This run uses the ASAP7 PDK with modified .lib files. The gates' delay, capacitance and power values were changed, so the results differ from those of the original ASAP7. The other PDK files (.lef, .gds, wire RC) are unchanged.

**src/rtl/th_disp_sel.sv**
```systemverilog
// DHT11 temperature/humidity display selector: shadows sensor bytes, pages between
// temperature and humidity, blanks on stale/no data. Optional alarm blink: TH_ALARM_EN.
module th_disp_sel #(
    parameter int CLK_FREQ    = 50_000_000,
    parameter int PAGE_MS     = 3000,
    parameter int STALE_MS    = 5000,
    parameter int MODE        = 0,
    parameter int TEMP_HI_X10 = 350
) (
    input  logic        sys_clk,
    input  logic        sys_rst_n,
    input  logic [7:0]  temp_int,
    input  logic [7:0]  temp_deci,
    input  logic [7:0]  humi_int,
    input  logic [7:0]  humi_deci,
    input  logic        dht11_valid,
    input  logic        key_flag,
    output logic [19:0] data,
    output logic [5:0]  point,
    output logic        seg_en,
    output logic        sign,
    output logic        page,
    output logic        stale,
    output logic        alarm
);
    localparam int MS_DIV = CLK_FREQ / 1000;
    localparam int MS_W   = (MS_DIV > 1) ? $clog2(MS_DIV) : 1;
    localparam int PG_W   = $clog2(PAGE_MS + 1);
    localparam int ST_W   = $clog2(STALE_MS + 1);

    logic [MS_W-1:0] ms_cnt_q, ms_cnt_d;
    logic [PG_W-1:0] pg_tmr_q, pg_tmr_d;
    logic [ST_W-1:0] st_tmr_q, st_tmr_d;
    logic [7:0]      t_int_q, t_int_d, t_deci_q, t_deci_d;
    logic [7:0]      h_int_q, h_int_d, h_deci_q, h_deci_d;
    logic            page_q, page_d, stale_q, stale_d, nodata_q, nodata_d;
    logic [19:0]     data_q, data_d;
    logic [5:0]      point_q, point_d;
    logic            sign_q, sign_d, seg_en_q, seg_en_d;
    logic            ms_tick, pg_timeout, seg_on, blink_off;
    logic [7:0]      int_sel, deci_sel;
    logic [3:0]      deci_clamp;
    logic [11:0]     disp_val;

    always_comb begin
        ms_tick  = (ms_cnt_q == MS_W'(MS_DIV - 1));
        ms_cnt_d = ms_tick ? '0 : ms_cnt_q + 1'b1;

        t_int_d  = t_int_q;
        t_deci_d = t_deci_q;
        h_int_d  = h_int_q;
        h_deci_d = h_deci_q;
        if (dht11_valid) begin
            t_int_d  = temp_int;
            t_deci_d = temp_deci;
            h_int_d  = humi_int;
            h_deci_d = humi_deci;
        end

        // key and timeout in the same cycle collapse into a single toggle
        pg_timeout = (MODE == 0) && ms_tick && (pg_tmr_q == PG_W'(PAGE_MS - 1));
        page_d     = page_q ^ (key_flag | pg_timeout);
        pg_tmr_d   = pg_tmr_q;
        if ((MODE != 0) || key_flag || pg_timeout) pg_tmr_d = '0;
        else if (ms_tick)                          pg_tmr_d = pg_tmr_q + 1'b1;

        st_tmr_d = st_tmr_q;
        if (dht11_valid)                                      st_tmr_d = '0;
        else if (ms_tick && (st_tmr_q != ST_W'(STALE_MS)))    st_tmr_d = st_tmr_q + 1'b1;
        stale_d  = !dht11_valid && (st_tmr_d == ST_W'(STALE_MS));
        nodata_d = nodata_q & ~dht11_valid;

        int_sel    = page_q ? h_int_q  : t_int_q;
        deci_sel   = page_q ? h_deci_q : {1'b0, t_deci_q[6:0]};
        deci_clamp = (deci_sel > 8'd9) ? 4'd9 : deci_sel[3:0];
        disp_val   = 12'(int_sel) * 12'd10 + 12'(deci_clamp);

        seg_on   = !nodata_q && !stale_q && !blink_off;
        data_d   = {8'b0, disp_val};
        point_d  = seg_on ? 6'b000010 : 6'b000000;
        sign_d   = !page_q && t_deci_q[7];
        seg_en_d = seg_on;
    end

    always_ff @(posedge sys_clk or negedge sys_rst_n) begin
        if (!sys_rst_n) begin
            ms_cnt_q <= '0;
            pg_tmr_q <= '0;
            st_tmr_q <= '0;
            t_int_q  <= '0;
            t_deci_q <= '0;
            h_int_q  <= '0;
            h_deci_q <= '0;
            page_q   <= 1'b0;
            stale_q  <= 1'b0;
            nodata_q <= 1'b1;
            data_q   <= '0;
            point_q  <= '0;
            sign_q   <= 1'b0;
            seg_en_q <= 1'b0;
        end else begin
            ms_cnt_q <= ms_cnt_d;
            pg_tmr_q <= pg_tmr_d;
            st_tmr_q <= st_tmr_d;
            t_int_q  <= t_int_d;
            t_deci_q <= t_deci_d;
            h_int_q  <= h_int_d;
            h_deci_q <= h_deci_d;
            page_q   <= page_d;
            stale_q  <= stale_d;
            nodata_q <= nodata_d;
            data_q   <= data_d;
            point_q  <= point_d;
            sign_q   <= sign_d;
            seg_en_q <= seg_en_d;
        end
    end

`ifdef TH_ALARM_EN
    logic [11:0] temp_val;
    logic [7:0]  blk_cnt_q, blk_cnt_d;
    logic        blk_off_q, blk_off_d, alarm_q, alarm_d;

    always_comb begin
        temp_val  = 12'(t_int_q) * 12'd10
                  + ((t_deci_q[6:0] > 7'd9) ? 12'd9 : 12'(t_deci_q[3:0]));
        alarm_d   = !nodata_q && !t_deci_q[7] && (temp_val >= 12'(TEMP_HI_X10));
        blk_cnt_d = blk_cnt_q;
        blk_off_d = blk_off_q;
        // blink phase restarts in the visible half whenever the alarm rises
        if (!alarm_q) begin
            blk_cnt_d = '0;
            blk_off_d = 1'b0;
        end else if (ms_tick) begin
            if (blk_cnt_q == 8'd249) begin
                blk_cnt_d = '0;
                blk_off_d = ~blk_off_q;
            end else begin
                blk_cnt_d = blk_cnt_q + 1'b1;
            end
        end
    end

    always_ff @(posedge sys_clk or negedge sys_rst_n) begin
        if (!sys_rst_n) begin
            blk_cnt_q <= '0;
            blk_off_q <= 1'b0;
            alarm_q   <= 1'b0;
        end else begin
            blk_cnt_q <= blk_cnt_d;
            blk_off_q <= blk_off_d;
            alarm_q   <= alarm_d;
        end
    end

    assign blink_off = blk_off_q;
    assign alarm     = alarm_q;
`else
    assign blink_off = 1'b0;
    assign alarm     = 1'b0;
`endif

    assign data   = data_q;
    assign point  = point_q;
    assign seg_en = seg_en_q;
    assign sign   = sign_q;
    assign page   = page_q;
    assign stale  = stale_q;
endmodule

```
**config.mk**
```make
export PLATFORM = asap7
export DESIGN_NAME = th_disp_sel
export DESIGN_NICKNAME = d
export VERILOG_FILES = /design/src/rtl/th_disp_sel.sv
export SDC_FILE = /design/constraint.sdc
export NUM_CORES = 1
export LEC_CHECK = 0
export ABC_AREA = 0
export BC_NLDM_LIB_FILES = /design/modified/asap7sc7p5t_AO_RVT_FF_nldm_211120.lib /design/modified/asap7sc7p5t_INVBUF_RVT_FF_nldm_220122.lib /design/modified/asap7sc7p5t_OA_RVT_FF_nldm_211120.lib /design/modified/asap7sc7p5t_SIMPLE_RVT_FF_nldm_211120.lib /design/modified/asap7sc7p5t_SEQ_RVT_FF_nldm_220123.lib
export BUFFER_PORTS_ARGS = -buffer_cell BUFx3_ASAP7_75t_R
export CORE_MARGIN = 1
export CORE_UTILIZATION = 59
export CORNER = BC
export CTS_CLUSTER_DIAMETER = 40
export CTS_CLUSTER_SIZE = 30
export DETAILED_ROUTE_END_ITERATION = 6
export PLACE_DENSITY = 0.78
export RECOVER_POWER = 25
export SYNTH_ARGS = -nofsm -noshare
export SYNTH_HDL_FRONTEND = slang
export SYNTH_SLANG_ARGS = --single-unit
```
**constraint.sdc**
```tcl
# times in ps, capacitances in fF
create_clock -name sys_clk -period 475 [get_ports sys_clk]
set_input_delay 47.5 -clock sys_clk [delete_from_list [all_inputs] [get_ports sys_clk]]
set_output_delay 47.5 -clock sys_clk [all_outputs]
set_load 2 [all_outputs]
```
**asap7_excerpts/config.mk**
```make
# Some lines of asap7/config.mk
# A value set with ?= is a default, which the design's own settings replace.
export DONT_USE_CELLS          = *x1p*_ASAP7* *xp*_ASAP7*
export DONT_USE_CELLS          += SDF* ICG*
export PLACE_DENSITY ?= 0.60
export MIN_ROUTING_LAYER       ?= M2
export MIN_CLK_ROUTING_LAYER   ?= M4
export MAX_ROUTING_LAYER       ?= M7
```
**asap7_excerpts/tech.lef**
```lef
# Some lines of asap7/lef/asap7_tech_1x_201209.lef
LAYER M1
  TYPE ROUTING ;
  DIRECTION VERTICAL ;
  PITCH 0.036 ;
  WIDTH 0.018 ;
END M1
LAYER M2
  TYPE ROUTING ;
  DIRECTION HORIZONTAL ;
  WIDTH 0.018 ;
  PITCH 0.045 0.036 ;
END M2
LAYER M3
  TYPE ROUTING ;
  DIRECTION VERTICAL ;
  PITCH 0.036 ;
  WIDTH 0.018 ;
END M3
LAYER M4
  TYPE ROUTING ;
  DIRECTION HORIZONTAL ;
  PITCH 0.048 ;
  WIDTH 0.024 ;
END M4
LAYER M5
  TYPE ROUTING ;
  DIRECTION VERTICAL ;
  PITCH 0.048 ;
  WIDTH 0.024 ;
END M5
LAYER M6
  TYPE ROUTING ;
  DIRECTION HORIZONTAL ;
  PITCH 0.064 ;
  WIDTH 0.032 ;
END M6
LAYER M7
  TYPE ROUTING ;
  DIRECTION VERTICAL ;
  PITCH 0.064 ;
  WIDTH 0.032 ;
  TYPE ROUTING ;
  DIRECTION VERTICAL ;
END M7
# Some lines of asap7/lef/asap7sc7p5t_28_R_1x_220121a.lef
SITE asap7sc7p5t
  CLASS CORE ;
  SIZE 0.054 BY 0.270 ;
END asap7sc7p5t
```
**asap7_excerpts/setRC.tcl**
```tcl
# Some lines of asap7/setRC.tcl
# kohm/um and fF/um, for estimates until the routed wires are extracted.
set_layer_rc -layer M2 -resistance 4.62311E-02 -capacitance 1.84542E-01
set_layer_rc -layer M3 -resistance 3.63251E-02 -capacitance 1.53955E-01
set_layer_rc -layer M4 -resistance 2.03083E-02 -capacitance 1.89434E-01
set_layer_rc -layer M5 -resistance 1.93005E-02 -capacitance 1.71593E-01
set_layer_rc -layer M6 -resistance 1.18619E-02 -capacitance 1.76146E-01
set_layer_rc -layer M7 -resistance 1.25311E-02 -capacitance 1.47030E-01
set_wire_rc -signal -resistance 3.23151E-02 -capacitance 1.73323E-01
set_wire_rc -clock -resistance 5.13971E-02 -capacitance 1.44549E-01
```
**asap7_excerpts/modified/cells.lib**
```liberty
/* modified .lib: these are not the original PDK's values */
/* An excerpt, not the whole library; the values are the modified ones that the flow read. It holds,
   for a selection of cell families, the type with the most total area after synthesis of run 1. It
   also covers part of the worst setup path after synthesis of run 1. Delay tables are given for
   some arcs of that path, cut to the rows and columns near its slews and loads. Of an arc's
   conditions, only those that set its delay on the path are kept. The other tables are samples, cut
   to their first index points. All files have the units and conditions of the first. Everything
   else is left out. */
/* /design/modified/asap7sc7p5t_AO_RVT_FF_nldm_211120.lib (modified) */
library (asap7sc7p5t_AO_RVT_FF_nldm_211120) {
  delay_model : table_lookup;
  capacitive_load_unit (1,ff);
  leakage_power_unit : "1pW";
  time_unit : "1ps";
  voltage_unit : "1V";
  nom_voltage : 0.77;
  lu_table_template (delay_template_7x7_x1) {
    variable_1 : input_net_transition;
    variable_2 : total_output_net_capacitance;
  }
  power_lut_template (power_template_7x7_x1) {
    variable_1 : input_transition_time;
    variable_2 : total_output_net_capacitance;
  }
  cell (AO21x1_ASAP7_75t_R) {
    area : 0.08748;
    leakage_power () {
      value : 88.5763;
    }
    pin (Y) {
      direction : output;
      function : "(A1 * A2) + (B)";
      timing () {
        related_pin : "A1";
        timing_sense : positive_unate;
        timing_type : combinational;
        cell_fall (delay_template_7x7_x1) {
          index_1 ("20, 40");
          index_2 ("0.72, 1.44");
          values ( \
            "18.6259, 20.8265", \
            "22.8343, 25.0844" \
          );
        }
      }
      internal_power () {
        related_pin : "B";
        when : "(!A1 * !A2)";
        rise_power (power_template_7x7_x1) {
          index_1 ("5, 10");
          index_2 ("0.72, 1.44, 2.88");
          values ( \
            "0.113352, 0.118685, 0.12331", \
            "0.10791, 0.112298, 0.117084" \
          );
        }
      }
    }
    pin (A1) {
      direction : input;
      capacitance : 0.483606;
      rise_capacitance : 0.483606;
      fall_capacitance : 0.477046;
    }
    pin (A2) {
      direction : input;
      capacitance : 0.494655;
      rise_capacitance : 0.494655;
      fall_capacitance : 0.494521;
    }
    pin (B) {
      direction : input;
      capacitance : 0.494881;
      rise_capacitance : 0.488918;
      fall_capacitance : 0.494881;
    }
  }
}
/* /design/modified/asap7sc7p5t_INVBUF_RVT_FF_nldm_220122.lib (modified) */
library (asap7sc7p5t_INVBUF_RVT_FF_nldm_211120) {
  lu_table_template (delay_template_7x7_x1) {
    variable_1 : input_net_transition;
    variable_2 : total_output_net_capacitance;
  }
  cell (BUFx2_ASAP7_75t_R) {
    area : 0.0729;
    leakage_power () {
      value : 52.1872;
    }
    pin (Y) {
      direction : output;
      function : "A";
      timing () {
        related_pin : "A";
        timing_sense : positive_unate;
        timing_type : combinational;
        cell_fall (delay_template_7x7_x1) {
          index_1 ("5, 10, 20, 40");
          index_2 ("1.44, 2.88, 5.76, 11.52");
          values ( \
            "11.9216, 13.8889, 17.2847, 23.4631", \
            "13.3794, 15.3481, 18.7179, 24.8944", \
            "16.1612, 18.1377, 21.5098, 27.6487", \
            "20.3927, 22.4843, 25.9714, 32.191" \
          );
        }
      }
    }
    pin (A) {
      direction : input;
      capacitance : 0.432782;
      rise_capacitance : 0.432782;
      fall_capacitance : 0.43253;
    }
  }
  cell (INVx1_ASAP7_75t_R) {
    area : 0.04374;
    leakage_power () {
      value : 20.5482;
    }
    pin (Y) {
      direction : output;
      function : "!A";
      timing () {
        related_pin : "A";
        timing_sense : negative_unate;
        timing_type : combinational;
        cell_fall (delay_template_7x7_x1) {
          index_1 ("5, 10, 20");
          index_2 ("1.44, 2.88, 5.76");
          values ( \
            "10.7802, 16.4426, 27.7146", \
            "13.413, 19.2148, 30.3771", \
            "17.1707, 24.2665, 35.9111" \
          );
        }
      }
    }
    pin (A) {
      direction : input;
      capacitance : 0.622182;
      rise_capacitance : 0.622147;
      fall_capacitance : 0.622182;
    }
  }
}
/* /design/modified/asap7sc7p5t_OA_RVT_FF_nldm_211120.lib (modified) */
library (asap7sc7p5t_OA_RVT_FF_nldm_211120) {
  lu_table_template (delay_template_7x7_x1) {
    variable_1 : input_net_transition;
    variable_2 : total_output_net_capacitance;
  }
  cell (OAI21x1_ASAP7_75t_R) {
    area : 0.11664;
    leakage_power () {
      value : 90.6589;
    }
    pin (Y) {
      direction : output;
      function : "(!A1 * !A2) + (!B)";
      timing () {
        related_pin : "A1";
        timing_sense : negative_unate;
        timing_type : combinational;
        cell_rise (delay_template_7x7_x1) {
          index_1 ("5, 10, 20");
          index_2 ("0.72, 1.44");
          values ( \
            "9.3014, 11.6388", \
            "11.138, 13.4388", \
            "14.2031, 17.0489" \
          );
        }
      }
    }
    pin (A1) {
      direction : input;
      capacitance : 1.02854;
      rise_capacitance : 1.02854;
      fall_capacitance : 1.01668;
    }
    pin (A2) {
      direction : input;
      capacitance : 0.895504;
      rise_capacitance : 0.894416;
      fall_capacitance : 0.895504;
    }
    pin (B) {
      direction : input;
      capacitance : 1.14448;
      rise_capacitance : 1.14396;
      fall_capacitance : 1.14448;
    }
  }
}
/* /design/modified/asap7sc7p5t_SIMPLE_RVT_FF_nldm_211120.lib (modified) */
library (asap7sc7p5t_SIMPLE_RVT_FF_nldm_250407) {
  lu_table_template (delay_template_7x7) {
    variable_1 : input_net_transition;
    variable_2 : total_output_net_capacitance;
  }
  power_lut_template (power_template_7x7) {
    variable_1 : input_transition_time;
    variable_2 : total_output_net_capacitance;
  }
  cell (AND2x2_ASAP7_75t_R) {
    area : 0.08748;
    cell_leakage_power : 72.1977;
    leakage_power () {
      value : 72.1977;
    }
    pin (Y) {
      direction : output;
      function : "(A * B)";
    }
    pin (A) {
      direction : input;
      capacitance : 0.616424;
      rise_capacitance : 0.616424;
      fall_capacitance : 0.604117;
    }
    pin (B) {
      direction : input;
      capacitance : 0.628942;
      rise_capacitance : 0.627992;
      fall_capacitance : 0.628942;
    }
  }
  cell (AND3x1_ASAP7_75t_R) {
    area : 0.08748;
    pin (Y) {
      direction : output;
      function : "(A * B * C)";
      timing () {
        related_pin : "C";
        timing_sense : positive_unate;
        timing_type : combinational;
        cell_fall (delay_template_7x7) {
          index_1 ("10, 20");
          index_2 ("1.44, 2.88, 5.76");
          values ( \
            "14.4516, 17.848, 24.3462", \
            "17.2396, 20.6663, 27.1677" \
          );
        }
      }
    }
    pin (A) {
      direction : input;
      capacitance : 0.712121;
      rise_capacitance : 0.71114;
      fall_capacitance : 0.712121;
    }
    pin (B) {
      direction : input;
      capacitance : 0.667567;
      rise_capacitance : 0.667567;
      fall_capacitance : 0.655391;
    }
    pin (C) {
      direction : input;
      capacitance : 0.703505;
      rise_capacitance : 0.703505;
      fall_capacitance : 0.690491;
    }
  }
  cell (FAx1_ASAP7_75t_R) {
    area : 0.20412;
    cell_leakage_power : 170.153;
    leakage_power () {
      value : 170.153;
    }
    pin (CON) {
      direction : output;
      function : "(!A * !B) + (!A * !CI) + (!B * !CI)";
      timing () {
        related_pin : "B";
        timing_sense : negative_unate;
        timing_type : combinational;
        when : "(A * !CI)";
        cell_fall (delay_template_7x7) {
          index_1 ("10, 20, 40, 80");
          index_2 ("0.72, 1.44, 2.88, 5.76");
          values ( \
            "12.3441, 15.13, 20.5119, 31.0755", \
            "14.9814, 17.79, 23.2201, 33.8299", \
            "18.7544, 22.3875, 28.6192, 39.3877", \
            "23.5316, 28.2766, 36.4157, 49.7964" \
          );
        }
      }
    }
    pin (SN) {
      direction : output;
      function : "(A * B * !CI) + (A * !B * CI) + (!A * B * CI) + (!A * !B * !CI)";
    }
    pin (A) {
      direction : input;
      capacitance : 2.14544;
      rise_capacitance : 2.14544;
      fall_capacitance : 2.14347;
    }
    pin (B) {
      direction : input;
      capacitance : 2.35408;
      rise_capacitance : 2.35065;
      fall_capacitance : 2.35408;
    }
    pin (CI) {
      direction : input;
      capacitance : 1.73385;
      rise_capacitance : 1.73149;
      fall_capacitance : 1.73385;
    }
  }
  cell (NAND2x1_ASAP7_75t_R) {
    area : 0.08748;
    cell_leakage_power : 40.8928;
    leakage_power () {
      value : 40.8928;
    }
    pin (Y) {
      direction : output;
      function : "(!A) + (!B)";
      timing () {
        related_pin : "A";
        timing_sense : negative_unate;
        timing_type : combinational;
        cell_rise (delay_template_7x7) {
          index_1 ("5, 10");
          index_2 ("0.72, 1.44, 2.88");
          values ( \
            "9.92632, 12.4892, 17.4711", \
            "12.0243, 14.6025, 19.6183" \
          );
        }
      }
    }
    pin (A) {
      direction : input;
      capacitance : 0.895553;
      rise_capacitance : 0.895553;
      fall_capacitance : 0.867607;
    }
    pin (B) {
      direction : input;
      capacitance : 0.896856;
      rise_capacitance : 0.89552;
      fall_capacitance : 0.896856;
    }
  }
  cell (NOR2x1_ASAP7_75t_R) {
    area : 0.08748;
    cell_leakage_power : 29.3587;
    leakage_power () {
      value : 29.3587;
    }
    pin (Y) {
      direction : output;
      function : "(!A * !B)";
      timing () {
        related_pin : "A";
        timing_sense : negative_unate;
        timing_type : combinational;
        cell_rise (delay_template_7x7) {
          index_1 ("20, 40, 80, 160");
          index_2 ("1.44, 2.88");
          values ( \
            "14.4448, 19.4539", \
            "17.6567, 23.6496", \
            "21.8093, 29.4287", \
            "26.7894, 36.9446" \
          );
        }
      }
      internal_power () {
        related_pin : "B";
        rise_power (power_template_7x7) {
          index_1 ("5, 10");
          index_2 ("0.72, 1.44");
          values ( \
            "0.407944, 0.417372", \
            "0.397462, 0.40528" \
          );
        }
      }
    }
    pin (A) {
      direction : input;
      capacitance : 1.02407;
      rise_capacitance : 0.989585;
      fall_capacitance : 1.02407;
    }
    pin (B) {
      direction : input;
      capacitance : 1.03794;
      rise_capacitance : 1.03794;
      fall_capacitance : 1.0361;
    }
  }
  cell (OR3x1_ASAP7_75t_R) {
    area : 0.08748;
    cell_leakage_power : 69.1664;
    leakage_power () {
      value : 69.1664;
    }
    pin (Y) {
      direction : output;
      function : "(A) + (B) + (C)";
    }
    pin (A) {
      direction : input;
      capacitance : 0.634084;
      rise_capacitance : 0.634084;
      fall_capacitance : 0.632893;
    }
    pin (B) {
      direction : input;
      capacitance : 0.594791;
      rise_capacitance : 0.583416;
      fall_capacitance : 0.594791;
    }
    pin (C) {
      direction : input;
      capacitance : 0.62688;
      rise_capacitance : 0.614168;
      fall_capacitance : 0.62688;
    }
  }
  cell (OR5x1_ASAP7_75t_R) {
    area : 0.11664;
    pin (Y) {
      direction : output;
      function : "(A) + (B) + (C) + (D) + (E)";
      timing () {
        related_pin : "E";
        timing_sense : positive_unate;
        timing_type : combinational;
        cell_fall (delay_template_7x7) {
          index_1 ("5, 10, 20");
          index_2 ("0.72, 1.44, 2.88");
          values ( \
            "43.7965, 48.2099, 55.3706", \
            "44.958, 49.3604, 56.5363", \
            "46.9796, 51.3855, 58.5514" \
          );
        }
      }
    }
    pin (A) {
      direction : input;
      capacitance : 0.55032;
      rise_capacitance : 0.55032;
      fall_capacitance : 0.548473;
    }
    pin (B) {
      direction : input;
      capacitance : 0.506804;
      rise_capacitance : 0.495751;
      fall_capacitance : 0.506804;
    }
    pin (C) {
      direction : input;
      capacitance : 0.50486;
      rise_capacitance : 0.493271;
      fall_capacitance : 0.50486;
    }
    pin (D) {
      direction : input;
      capacitance : 0.505254;
      rise_capacitance : 0.492765;
      fall_capacitance : 0.505254;
    }
    pin (E) {
      direction : input;
      capacitance : 0.5448;
      rise_capacitance : 0.531515;
      fall_capacitance : 0.5448;
    }
  }
  cell (TIEHIx1_ASAP7_75t_R) {
    area : 0.04374;
    cell_leakage_power : 0.830252;
    leakage_power () {
      value : 0.830252;
    }
    pin (H) {
      direction : output;
      function : "1";
    }
  }
  cell (XNOR2x2_ASAP7_75t_R) {
    area : 0.16038;
    cell_leakage_power : 111.143;
    leakage_power () {
      value : 111.143;
    }
    pin (Y) {
      direction : output;
      function : "(A * B) + (!A * !B)";
      timing () {
        related_pin : "B";
        timing_sense : non_unate;
        timing_type : combinational;
        cell_rise (delay_template_7x7) {
          index_1 ("10, 20, 40");
          index_2 ("1.44, 2.88");
          values ( \
            "21.9655, 24.2542", \
            "24.6261, 26.9135", \
            "28.2638, 30.5535" \
          );
        }
      }
    }
    pin (A) {
      direction : input;
      capacitance : 1.03895;
      rise_capacitance : 1.0328;
      fall_capacitance : 1.03895;
    }
    pin (B) {
      direction : input;
      capacitance : 0.973766;
      rise_capacitance : 0.973766;
      fall_capacitance : 0.881488;
    }
  }
}
/* /design/modified/asap7sc7p5t_SEQ_RVT_FF_nldm_220123.lib (modified) */
library (asap7sc7p5t_SEQ_RVT_FF_nldm_220123) {
  lu_table_template (delay_template_7x7) {
    variable_1 : input_net_transition;
    variable_2 : total_output_net_capacitance;
  }
  power_lut_template (passive_power_template_7x1) {
    variable_1 : input_transition_time;
  }
  cell (DFFASRHQNx1_ASAP7_75t_R) {
    area : 0.37908;
    leakage_power () {
      value : 123.936;
    }
    pin (QN) {
      direction : output;
      function : "IQN";
      timing () {
        related_pin : "CLK";
        timing_sense : non_unate;
        timing_type : rising_edge;
        cell_rise (delay_template_7x7) {
          index_1 ("5, 10");
          index_2 ("0.72, 1.44, 2.88");
          values ( \
            "46.5493, 50.9995, 58.3448", \
            "48.4583, 52.9213, 60.2701" \
          );
        }
      }
    }
    pin (CLK) {
      direction : input;
      capacitance : 0.372332;
      rise_capacitance : 0.372332;
      fall_capacitance : 0.372189;
      internal_power () {
        when : "(!D * !RESETN * !SETN * !QN)";
        rise_power (passive_power_template_7x1) {
          index_1 ("5, 10");
          values ( \
            "0.22746, 0.224169" \
          );
        }
      }
    }
    pin (D) {
      direction : input;
      capacitance : 0.461337;
      rise_capacitance : 0.461337;
      fall_capacitance : 0.459178;
    }
    pin (RESETN) {
      direction : input;
      capacitance : 0.594153;
      rise_capacitance : 0.594153;
      fall_capacitance : 0.592224;
    }
    pin (SETN) {
      direction : input;
      capacitance : 0.8617;
      rise_capacitance : 0.859961;
      fall_capacitance : 0.8617;
    }
    ff (IQN,IQNN) {
      clear : "!SETN";
      clocked_on : "CLK";
      next_state : "!D";
      preset : "!RESETN";
    }
  }
}
```
# results with the modified .lib
Cells and area after synthesis of run 1, for the excerpt's cell types

Cells by type:

| library cell                  | number | area (um2) |
|---|---|---|
| DFFASRHQNx1                   | 90     | 34.117 |
| AO21x1                        | 47     | 4.112 |
| NOR2x1                        | 38     | 3.324 |
| XNOR2x2                       | 19     | 3.047 |
| AND2x2                        | 34     | 2.974 |
| BUFx2                         | 40     | 2.916 |
| OR3x1                         | 23     | 2.012 |
| INVx1                         | 45     | 1.968 |
| OAI21x1                       | 13     | 1.516 |
| AND3x1                        | 16     | 1.400 |
| NAND2x1                       | 13     | 1.137 |
| FAx1                          | 5      | 1.021 |
| OR5x1                         | 5      | 0.583 |
| TIEHIx1                       | 1      | 0.044 |
| types not in the excerpt (17) | 80     | 9.914 |
| all cells                     | 469    | 70.086 |

Worst setup path after synthesis of run 1, arc by arc

OpenSTA, ideal clock, no wires.

Kind: register to register
Clock arrival at the launching flip-flop: 0.0 ps

Arc by arc:

| library cell | pins    | transitions | input slew (ps) | output load (fF) | arc delay (ps) |
|---|---|---|---|---|---|
| DFFASRHQNx1  | CLK->QN | rise->rise  | 0.0             | 0.43             | 42.9 |
| BUFx2        | A->Y    | rise->rise  | 14.4            | 6.23             | 20.1 |
| INVx1        | A->Y    | rise->fall  | 19.1            | 2.34             | 21.2 |
| BUFx2        | A->Y    | fall->fall  | 26.5            | 7.80             | 25.2 |
| AO21x1       | A1->Y   | fall->fall  | 20.1            | 0.43             | 17.8 |
| BUFx2        | A->Y    | fall->fall  | 6.2             | 2.77             | 14.1 |
| INVx1        | A->Y    | fall->rise  | 9.0             | 2.35             | 18.4 |
| FAx1         | B->CON  | rise->fall  | 27.4            | 3.40             | 27.1 |
| NOR2x1       | A->Y    | fall->rise  | 40.3            | 2.35             | 21.5 |
| FAx1         | B->CON  | rise->fall  | 26.2            | 0.43             | 14.9 |
| BUFx2        | A->Y    | fall->fall  | 17.4            | 4.17             | 18.9 |
| OR3x1        | A->Y    | fall->fall  | 12.2            | 1.54             | 31.6 |
| AND3x1       | C->Y    | fall->fall  | 17.6            | 1.58             | 16.9 |
| OR5x1        | E->Y    | fall->fall  | 9.9             | 1.51             | 49.7 |
| OR3x1        | C->Y    | fall->fall  | 22.3            | 0.88             | 32.2 |
| XNOR2x2      | B->Y    | fall->rise  | 13.2            | 0.46             | 21.3 |

Arrival: 393.6 ps
Required time: 456.6 ps
Setup slack: 62.9 ps

# results with the modified .lib
==> results of run 1 <==
==> cells by family after synthesis <==
kind of cell | synth area share, %
buffers and inverters | 6.97
AOI/OAI and AO/OA | 12.1
DFF | 48.7
and+or+nand+nor | 21.6
adders and majority gates | 1.83
other | 0.125
xor gates and xnor gates | 8.70
==> area by class of cell <==
class | instances | area (µm²)
Fill cell | 619 | 36.8
Sequential cell | 90 | 34.1
Multi-Input combinational cell | 292 | 31.0
Timing Repair Buffer | 57 | 4.97
Tie cell | 104 | 4.55
Tap cell | 80 | 2.33
Inverter | 45 | 1.97
Clock buffer | 11 | 1.17
Clock inverter | 5 | 0.321
==> layer usage <==
layer / global-route usage, % / vias to the layer above / wire [µm]
M7: 0 / - / 0
M1: - / 1671 / -
M2: 18.3 / 2447 / 384
M5: 3.08 / 0 / 37
M6: 0 / 0 / 0
M4: 2.65 / 55 / 111
M3: 18.3 / 271 / 582
==> Yosys cell counts <==
master | n | area, µm²
DFFASRHQNx1 | 90 | 34.1
AO21x1 | 47 | 4.11
INVx1 | 45 | 1.97
BUFx2 | 40 | 2.92
NOR2x1 | 38 | 3.32
AND2x2 | 34 | 2.97
OR3x1 | 23 | 2.01
XNOR2x2 | 19 | 3.05
XOR2x2 | 19 | 3.05
AND3x1 | 16 | 1.40
NAND2x1 | 13 | 1.14
OAI21x1 | 13 | 1.52
OR4x1 | 12 | 1.22
AND4x1 | 11 | 1.12
OA21x2 | 10 | 1.02
OR2x2 | 8 | 0.700
FAx1 | 5 | 1.02
OA211x2 | 5 | 0.583
OR5x1 | 5 | 0.583
AO211x2 | 2 | 0.467
AOI21x1 | 2 | 0.233
MAJx2 | 2 | 0.262
NOR3x1 | 2 | 0.321
AND2x4 | 1 | 0.146
AO221x1 | 1 | 0.146
AO32x1 | 1 | 0.117
AOI211x1 | 1 | 0.175
NAND3x1 | 1 | 0.160
OA22x2 | 1 | 0.146
TIEHIx1 | 1 | 0.0437
TIELOx1 | 1 | 0.0437
==> final timing paths <==
check / startpoint / endpoint / slack (ps) / depth (start not counted)
min in group asynchronous: sys_rst_n / t_deci_q[3]$_DFFE_PN0P_ / 37 / 1
worst max register to register: page$_DFF_PN0_ / data[9]$_DFF_PN0_ / 32 / 11
max in group asynchronous: sys_rst_n / nodata_q$_DFF_PN1_ / 349 / 1
worst max-delay path: page$_DFF_PN0_ / data[9]$_DFF_PN0_ / 32 / 11
worst min register to register: nodata_q$_DFF_PN1_ / nodata_q$_DFF_PN1_ / 47 / 1
worst min-delay path: humi_deci[4] / h_deci_q[4]$_DFFE_PN0P_ / 12 / 2
==> sequential cells by signal, indices dropped and copies added, names as in the netlist <==
name / cells
data: 12
h_deci_q: 8
h_int_q: 8
ms_cnt_q: 16
nodata_q: 1
page: 1
pg_tmr_q: 12
point: 1
sign: 1
st_tmr_q: 13
stale: 1
t_deci_q: 8
t_int_q: 8
==> metrics by stage <==
step,setup slack [ps],instance area (µm²),power [mW]
2_1_floorplan,62.9,74.5,0.568
5_1_grt,14.3,80.4,0.781
3_5_place_dp,36.8,79.0,0.622
4_1_cts,32.9,80.4,0.749
6_report,31.5,80.4,0.745
3_3_place_gp,50.9,79.0,0.614
==> worst max-delay path, delay by kind of cell (launching register included) <==
family	cells	cell delay (ps)
AO/OA/AOI/OAI	1	40
buffers and inverters	2	74
AND/OR/NAND/NOR	5	171
XOR/XNOR	1	22
adder cells (fa/ha/maj)	2	65
flip-flops	1	53
==> power groups by stage <==
| stage | Clock, mW | Combinational (mW) | Sequential [mW] |
|---|---|---|---|
| 6_report | 0.128 | 0.432 | 0.185 |
| 5_1_grt | 0.139 | 0.456 | 0.186 |
| 4_1_cts | 0.130 | 0.434 | 0.185 |
| 3_5_place_dp | 0 | 0.433 | 0.189 |
| 3_3_place_gp | 0 | 0.426 | 0.188 |
| 2_1_floorplan | 0 | 0.382 | 0.186 |
==> impl_results.md, run 1 <==
* Critical path capture point type: flop
* TritonCTS buffer count at 9
* Synth unique cells at 31
* ANT cells at 0
* Io pins at 67
* Max transition margin at roughly a third
* F_max at between 2000 and 2500 MHz
* Non-filler cells, final at 684
* Fin crit share at 93.4%
* Routed vias at around 4400
* CTS resizes at 0
* Power Dens Cells at 9270 nW/µm²
* Net Switching at 0.310 mW
* First-pass GRT wire length at around 1.9 mm
* Detail Route Antenna Nets at 0
* Area Overhead vs Synth at 14.7%
* Worst-Skew Late Latency at 41 ps
* Clk_skew at between 2 and 3 ps
* Yosys reg bits at 90
* Final TNS setup at 0 ps
* Hold_buf cts at 0
* Least-Margin Pin Slew at 210 ps
* Clock sinks at 90
* Cell-internal power at roughly 0.44 mW
* Share of post-route cells with drive strength above 1 at approximately 29%
* CTS tree: built
* H-tree Lvls at 3
* Synth Warn # at 1
* Flop pwr share at between 20% and 30%
* Switching Fraction at 41.5%
* Maximum number of pins on one net before global-route repair at 91
* I/O Buffers at 52
* Drt wl/cell at between 1.5 and 2 µm
* DIE AREA at 166 µm²
* Post-DR vias/cell at 6.50
* Gate power share at ~58%
* Global Route Usage Sum at 8.61%
* Max_cap viols at 0
* GRT overflow at 0
* Post-Place Cells at 668
* Clock power share at 17.1%
* Pins Over Slew Limit at 0
* Routed WL at about 1.1 mm
* VDD IR max at 6.37 mV
* Status: complete, no violations
* Final nets at 640
* HPWL after DPL at a little over 800 µm
* DIE HEIGHT at 12.9 µm
* Die X at 12.9 µm
* Core area at 117 µm²
* Number of global-route vias before repair at 4241
* Minimum clock period at approximately 440 ps
* Critical path, cell by cell: INVx1 -> AO21x1 -> INVx1 -> FAx1 -> NOR2x1 -> FAx1 -> OR3x1 -> AND3x1 -> OR5x1 -> OR3x1 -> XNOR2x2
* Clk slew on worst S/H paths at 14 ps
* Clock Path Buffers at 2
* P_leak at 29.0 nW
* Mean Syn Cell Area at between 0.1 and 0.15 µm²
* Max incr delay on CP at 53 ps
* Post-Synthesis Cells at 469
* Final Hold Vio Count at 0
* Sequential share of the synthesized area at 48.7%
* Number of iterations in the first detailed-routing pass at 2
* Initial Util at roughly three fifths
* Root Buffer: BUFx4
* Worst Path Max Fanout at 9
* Hold_ws at 12.4 ps
* Core Util, Final at 68.6%
* Critical-path top delay cell: DFFASRHQNx1
* WP data arrival at 467 ps
* Final setup fails at 0
* Required @ worst endpoint at approximately 500 ps
* Worst setup path class: reg -> reg
* Startpoint types: flop
* Std cell rows at 40
* Drc violations at 0
* Post-Syn Area at 70.1 µm²
* Detailed Route Iter0 Violations at 171
* Post-CTS setup buffer count at 0
* RSZ-0062 raised after global routing: no
* Commonest non-fill, non-tap cells in the layout: DFFASRHQNx1, TIEHIx1, BUFx3
* Worst hold path class: in -> reg
* Routability cong. at 0.540
Power figures use the tool's default switching activity.
==> run 2, diff against run 1 <==
--- a/config.mk
+++ b/config.mk
@@ -8,6 +8,7 @@
 export ABC_AREA = 0
 export BC_NLDM_LIB_FILES = /design/modified/asap7sc7p5t_AO_RVT_FF_nldm_211120.lib /design/modified/asap7sc7p5t_INVBUF_RVT_FF_nldm_220122.lib /design/modified/asap7sc7p5t_OA_RVT_FF_nldm_211120.lib /design/modified/asap7sc7p5t_SIMPLE_RVT_FF_nldm_211120.lib /design/modified/asap7sc7p5t_SEQ_RVT_FF_nldm_220123.lib
 export BUFFER_PORTS_ARGS = -buffer_cell BUFx3_ASAP7_75t_R
+export CORE_ASPECT_RATIO = 0.9
 export CORE_MARGIN = 1
 export CORE_UTILIZATION = 59
 export CORNER = BC
# results with the modified .lib
==> impl_results.md, run 2 (synthesis results as in run 1) <==
* Final Hold Vio Count at 0 (unchanged)
* P_leak at 28.9 nW (-0.49%)
* Power Dens Cells at 9210 nW/µm² (-0.64%)
* Wl on M2 at 419 µm (+9.1%)
* Worst-Skew Late Latency at 40 ps (about the same)
* CTS tree: built
* Max FFs per register at 16 (unchanged)
* FF/Latch Area at 34.1 µm² (unchanged)
* Worst Hold Depth at 2 (unchanged)
* Clock sinks at 90 (unchanged)
* I/O Buffers at 52 (unchanged)
* Placement-stage cell area at 78.7 µm² (-0.33%)
* VDD IR max at 4.89 mV (-23%)
* Worst setup path class: reg -> reg
* Cell-internal power at 0.433 mW (-0.69%)
* Share of post-route cells with drive strength above 1 at 28.2% (-0.59 points)
* Status: complete, no violations
* ANT cells at 0 (unchanged)
* Detailed Route Iter0 Violations at 129 (-25%)
* M4 wire len at 120 µm (+8.1%)
* Detail Route Antenna Nets at 0 (unchanged)
* Net Switching at 0.303 mW (-2.1%)
* Drc violations at 0 (unchanged)
* Hold_buf cts at 0 (unchanged)
* First-pass GRT wire length at 1.85 mm (-1.4%)
* Pins Over Slew Limit at 0 (unchanged)
* Startpoint types: flop
* Die X at 13.5 µm (+4.6%)
* Drt wl/cell at 1.65 µm (+1.3%)
* Post-DR vias/cell at 6.53 (+0.51%)
* Number of global-route vias before repair at 4054 (-4.4%)
* Least-Margin Pin Slew at 215 ps (+5.47 ps)
* DIE HEIGHT at 12.3 µm (-4.3%)
* Clk slew on worst S/H paths at 14 ps (about the same)
* TritonCTS buffer count at 9 (unchanged)
* Global Route Usage Sum at 8.60% (-0.015 points)
* Io pins at 67 (unchanged)
* Switching Fraction at 41.2% (-0.36 points)
* Final nets at 639 (-0.16%)
* Maximum number of pins on one net before global-route repair at 91 (unchanged)
* Core area at 114 µm² (-2.4%)
* Required @ worst endpoint at 498 ps (about the same)
* Top reg by flops: ms_cnt_q
* Reg2Reg Depth at 11 (unchanged)
* Initial Util at 61.3% (+1.5 points)
* Biggest regs: ms_cnt_q: 16 flops, st_tmr_q: 13 flops
* HPWL after DPL at 817 µm (-1.3%)
* Final setup fails at 0 (unchanged)
* Number of iterations in the first detailed-routing pass at 3 (+1)
* H-tree Lvls at 3 (unchanged)
* Clock power share at 15.9% (-1.2 points)
* Routed vias at 4395 (-1.1%)
* Gate power share at 58.9% (+0.9 points)
* Minimum clock period at 448 ps (+4.72 ps)
* Worst Path Max Fanout at 10 (+1)
* M3 wire len at 531 µm (-8.8%)
* Routability cong. at 0.545 (+1.0%)
* Fillcell total at 607 (-1.9%)
* CTS resizes at 0 (unchanged)
* Clock Path Buffers at 2 (unchanged)
* Area of the multi-input gates at 31.0 µm² (unchanged)
* Area Overhead vs Synth at 14.0%
* Root Buffer: BUFx4
* DIE AREA at 166 µm² (about the same)
* Critical path capture point type: flop
* RSZ-0062 raised after global routing: no
* F_max at 2230 MHz (-1.1%)
* GRT overflow at 0 (unchanged)
* Flop pwr share at 25.2% (+0.4 points)
* Clk_skew at 2.37 ps (-0.519 ps)
* Worst hold path class: in -> reg
* Routed WL at 1.11 mm (-0.36%)
* Max_cap viols at 0 (unchanged)
* Std cell rows at 37 (-7.5%)
* Fin crit share at 94.4% (+0.99 points)
* Final TNS setup at 0 ps (unchanged)
* Post-CTS setup buffer count at 0 (unchanged)
* WP data arrival at 471 ps (+4 ps)
* Design Area, Final at 79.9 µm² (-0.65%)
* Max transition margin at 32.7% (-1.7 points)
* Commonest non-fill, non-tap cells in the layout: DFFASRHQNx1, TIEHIx1, BUFx3
-- run 2: cell types whose count changed in the layout (fill, tap and decap cells not counted), sizes merged --
cell	before	now
BUF	68	67
INV	50	46
-- run 2: path summary, 6_finish.rpt --
path	slack, ps	to	startpoint
worst min-delay path	13	t_int_q[5]$_DFFE_PN0P_	temp_int[5]
worst min register to register	46	nodata_q$_DFF_PN1_	nodata_q$_DFF_PN1_
max in group asynchronous	362	nodata_q$_DFF_PN1_	sys_rst_n
min in group asynchronous	34	ms_cnt_q[10]$_DFF_PN0_	sys_rst_n
worst max-delay path	27	data[9]$_DFF_PN0_	page$_DFF_PN0_
worst max register to register	27	data[9]$_DFF_PN0_	page$_DFF_PN0_
-- run 2: layout make-up --
class / count / area share (%)
clock buffer: 11 / 1.46
clock inverter: 1 / 0.0730
inverter: 45 / 2.46
multi-input combinational: 292 / 38.8
sequential: 90 / 42.7
tap: 74 / 2.70
tie: 104 / 5.69
timing repair buffer: 56 / 6.11
-- run 2: worst max-delay path, stage by stage (launching register included) --
cell and delay, ps:
DFFASRHQNx1 53, INVx1 42, AO21x1 42, INVx1 37, FAx1 33, NOR2x1 22, FAx1 33, OR3x1 44
AND3x1 18, OR5x1 51, OR3x1 33, XNOR2x2 21
-- run 2: routing by layer --
| layer | GRT usage [%] | vias up | share of wire [%] |
|---|---|---|---|
| M1 | - | 1664 | - |
| M2 | 19.8 | 2443 | 38 |
| M3 | 16.4 | 246 | 48 |
| M4 | 3.96 | 42 | 11 |
| M5 | 2.43 | 0 | 3.6 |
| M6 | 0 | 0 | 0 |
| M7 | 0 | - | 0 |
-- run 2: power by group through the flow --
stage          registers (mW)  clock network [mW]  logic [mW]
2_1_floorplan           0.186                   0       0.382
3_3_place_gp            0.189                   0       0.428
3_5_place_dp            0.189                   0       0.433
4_1_cts                 0.186               0.119       0.434
5_1_grt                 0.187               0.127       0.456
6_report                0.186               0.117       0.433
-- run 2: per-stage QoR --
step	util [%]	total power [mW]	cells	setup WS, ps	hold slack (ps)
detailed placement	68.8	0.622	661	33.2	45.8
global route	69.9	0.770	673	12.0	9.69
floorplan	-	0.568	571	62.9	15.0
finish	69.9	0.736	673	26.8	13.0
CTS	69.9	0.739	673	29.9	11.6
global placement	68.8	0.616	661	44.9	45.0
==> run 3, diff against run 2 <==
--- a/config.mk
+++ b/config.mk
@@ -15,6 +15,7 @@
 export CTS_CLUSTER_DIAMETER = 40
 export CTS_CLUSTER_SIZE = 30
 export DETAILED_ROUTE_END_ITERATION = 6
+export MAX_ROUTING_LAYER = M5
 export PLACE_DENSITY = 0.78
 export RECOVER_POWER = 25
 export SYNTH_ARGS = -nofsm -noshare
==> constraint.sdc (replaced) <==
# times in ps, capacitances in fF
create_clock -name sys_clk -period 475 [get_ports sys_clk]
set_input_delay 47.5 -clock sys_clk [delete_from_list [all_inputs] [get_ports sys_clk]]
set_output_delay 47.5 -clock sys_clk [all_outputs]
set_load 0.5 [all_outputs]
# results with the modified .lib
==> impl_results.md, run 3 (synthesis results as in run 1) <==
* Status: complete, no violations
* HPWL after DPL at 821 µm (+0.53%)
* Detailed Route Iter0 Violations at 153 (+19%)
* Area of the multi-input gates at 31.0 µm² (unchanged)
* Std cell rows at 37 (unchanged)
* Final TNS setup at 0 ps (unchanged)
* WP data arrival at 467 ps (-4 ps)
* M3 wire len at 565 µm (+6.4%)
* Maximum number of pins on one net before global-route repair at 91 (unchanged)
* Critical-path top delay cell: DFFASRHQNx1
* Clock Path Buffers at 2 (unchanged)
* Routed vias at 4344 (-1.2%)
* CTS tree: built
* Max_cap viols at 0 (unchanged)
* H-tree Lvls at 3 (unchanged)
* Root Buffer: BUFx4
* Max FFs per register at 16 (unchanged)
* CTS resizes at 0 (unchanged)
* Top reg by flops: ms_cnt_q
* Critical Path Stages at 11 (unchanged)
* Critical path capture point type: flop
* RSZ-0062 raised after global routing: no
* Final Hold Vio Count at 0 (unchanged)
* Least-Margin Pin Slew at 250 ps (+34.9 ps)
* Routability cong. at 0.614 (+13%)
* Required @ worst endpoint at 499 ps (about the same)
* Io pins at 67 (unchanged)
* DIE HEIGHT at 12.3 µm (unchanged)
* Worst Setup SP: page$_DFF_PN0_
* Drt wl/cell at 1.67 µm (+1.3%)
* Post-CTS setup buffer count at 0 (unchanged)
* Clk slew on worst S/H paths at 14 ps (about the same)
* First-pass GRT wire length at 1.90 mm (+2.9%)
* Fin crit share at 93.4% (-0.98 points)
* Biggest regs: ms_cnt_q: 16 flops, st_tmr_q: 13 flops
* Pins Over Slew Limit at 0 (unchanged)
* Clk_skew at 2.86 ps (+0.490 ps)
* Critical path, cell by cell: INVx1 -> AO21x1 -> INVx1 -> FAx1 -> NOR2x1 -> FAx1 -> OR3x1 -> AND3x1 -> OR5x1 -> OR3x1 -> XNOR2x2
* Number of iterations in the first detailed-routing pass at 4 (+1)
* Hold_ws at 12.6 ps (-0.397 ps)
* Area Overhead vs Synth at 14.7%
* Power Dens Cells at 9290 nW/µm² (+0.90%)
* Worst flop-to-flop path endpoint: data[9]$_DFF_PN0_
* CP delay by family, top: simple AND/OR/NAND/NOR gates
* FF/Latch Area at 34.1 µm² (unchanged)
* Worst setup path class: reg -> reg
* Hold_buf cts at 0 (unchanged)
* Final setup fails at 0 (unchanged)
* Detail Route Antenna Nets at 0 (unchanged)
* Worst Path Max Fanout at 10 (unchanged)
* Non-filler cells, final at 677 (+0.59%)
* Bufs and invs on worst path at 2 (unchanged)
* VDD IR max at 5.01 mV (+2.3%)
* Number of global-route vias before repair at 4208 (+3.8%)
* Fillcell total at 633 (+4.3%)
* Share of post-route cells with drive strength above 1 at 28.7% (+0.48 points)
* Initial Util at 61.3% (unchanged)
* Global Route Usage Sum at 11.6% (+3.0 points)
* Final nets at 639 (unchanged)
* Clock sinks at 90 (unchanged)
* Minimum clock period at 444 ps (-4.63 ps)
* Post-DR vias/cell at 6.42 (-1.7%)
* Commonest non-fill, non-tap cells in the layout: DFFASRHQNx1, TIEHIx1, BUFx3
* Startpoint types: flop
* Wl on M2 at 434 µm (+3.6%)
* Die X at 13.5 µm (unchanged)
* Worst-Skew Late Latency at 41 ps (about the same)
* Setup crit end: data[9]$_DFF_PN0_
* Reg2Reg Depth at 11 (unchanged)
* Post-Place Cells at 661 (unchanged)
* F_max at 2250 MHz (+1.0%)
* TritonCTS buffer count at 9 (unchanged)
* Worst reg2reg setup slack at 31 ps (+5 ps)
* Reg2Reg Launch Point: page$_DFF_PN0_
* Worst hold path class: in -> reg
* Max transition margin at 21.8% (-11 points)
* Drc violations at 0 (unchanged)
* DIE AREA at 166 µm² (unchanged)
* GRT overflow at 0 (unchanged)
* P_leak at 29.1 nW (+0.85%)
* I/O Buffers at 52 (unchanged)
* Core area at 114 µm² (unchanged)
* M4 wire len at 94 µm (-22%)
* ANT cells at 0 (unchanged)
* Routed WL at 1.13 mm (+1.9%)
* Max incr delay on CP at 53 ps (about the same)
run 3: per-stage QoR:
step                      utilization (%)  power, mW  setup WS [ps]  cell area [µm²]
final                                70.3      0.747           31.4             80.4
after global routing                 70.3      0.783           5.99             80.4
after CTS                            70.3      0.752           30.7             80.4
after detailed placement             68.8      0.609           34.4             78.7
after global placement               68.8      0.603           45.0             78.7
after floorplan                         -      0.555           65.4             74.5
run 3: area by class of cell:
| type | count | share of cell area (%) |
|---|---|---|
| Tie cell | 104 | 5.66 |
| Timing Repair Buffer | 56 | 6.07 |
| Multi-Input combinational cell | 292 | 38.5 |
| Sequential cell | 90 | 42.4 |
| Clock buffer | 15 | 2.07 |
| Clock inverter | 1 | 0.0907 |
| Tap cell | 74 | 2.68 |
| Inverter | 45 | 2.45 |
run 3: how the worst min path moves through the flow:
stage | startpoint | to | depth (start not counted)
after floorplan | sys_rst_n | nodata_q$_DFF_PN1_ | 0
after global placement | nodata_q$_DFF_PN1_ | nodata_q$_DFF_PN1_ | 1
after detailed placement | nodata_q$_DFF_PN1_ | nodata_q$_DFF_PN1_ | 1
after CTS | humi_deci[2] | h_deci_q[2]$_DFFE_PN0P_ | 2
after global routing | temp_deci[6] | t_deci_q[6]$_DFFE_PN0P_ | 2
final | humi_int[5] | h_int_q[5]$_DFFE_PN0P_ | 2
run 3: worst reg2reg max path, stage delays in order (launching register included):
cell         delay (ps)
DFFASRHQNx1          53
INVx1                41
AO21x1               41
INVx1                38
FAx1                 33
NOR2x1               22
FAx1                 31
OR3x1                44
AND3x1               18
OR5x1                51
OR3x1                33
XNOR2x2              22
run 3: layer usage:
| layer | track usage, % | share of wire [%] | vias to the layer above |
|---|---|---|---|
| M7 | - | 0 | - |
| M6 | - | 0 | 0 |
| M5 | 2.58 | 3.3 | 0 |
| M4 | 3.14 | 8.3 | 43 |
| M3 | 17.7 | 50 | 222 |
| M2 | 20.2 | 38 | 2411 |
| M1 | - | - | 1668 |
run 3: report_power, final:
group          internal, mW  total, mW  switching, mW
combinational         0.212      0.421          0.209
sequential            0.173      0.185         0.0126
clock                0.0677      0.141         0.0729
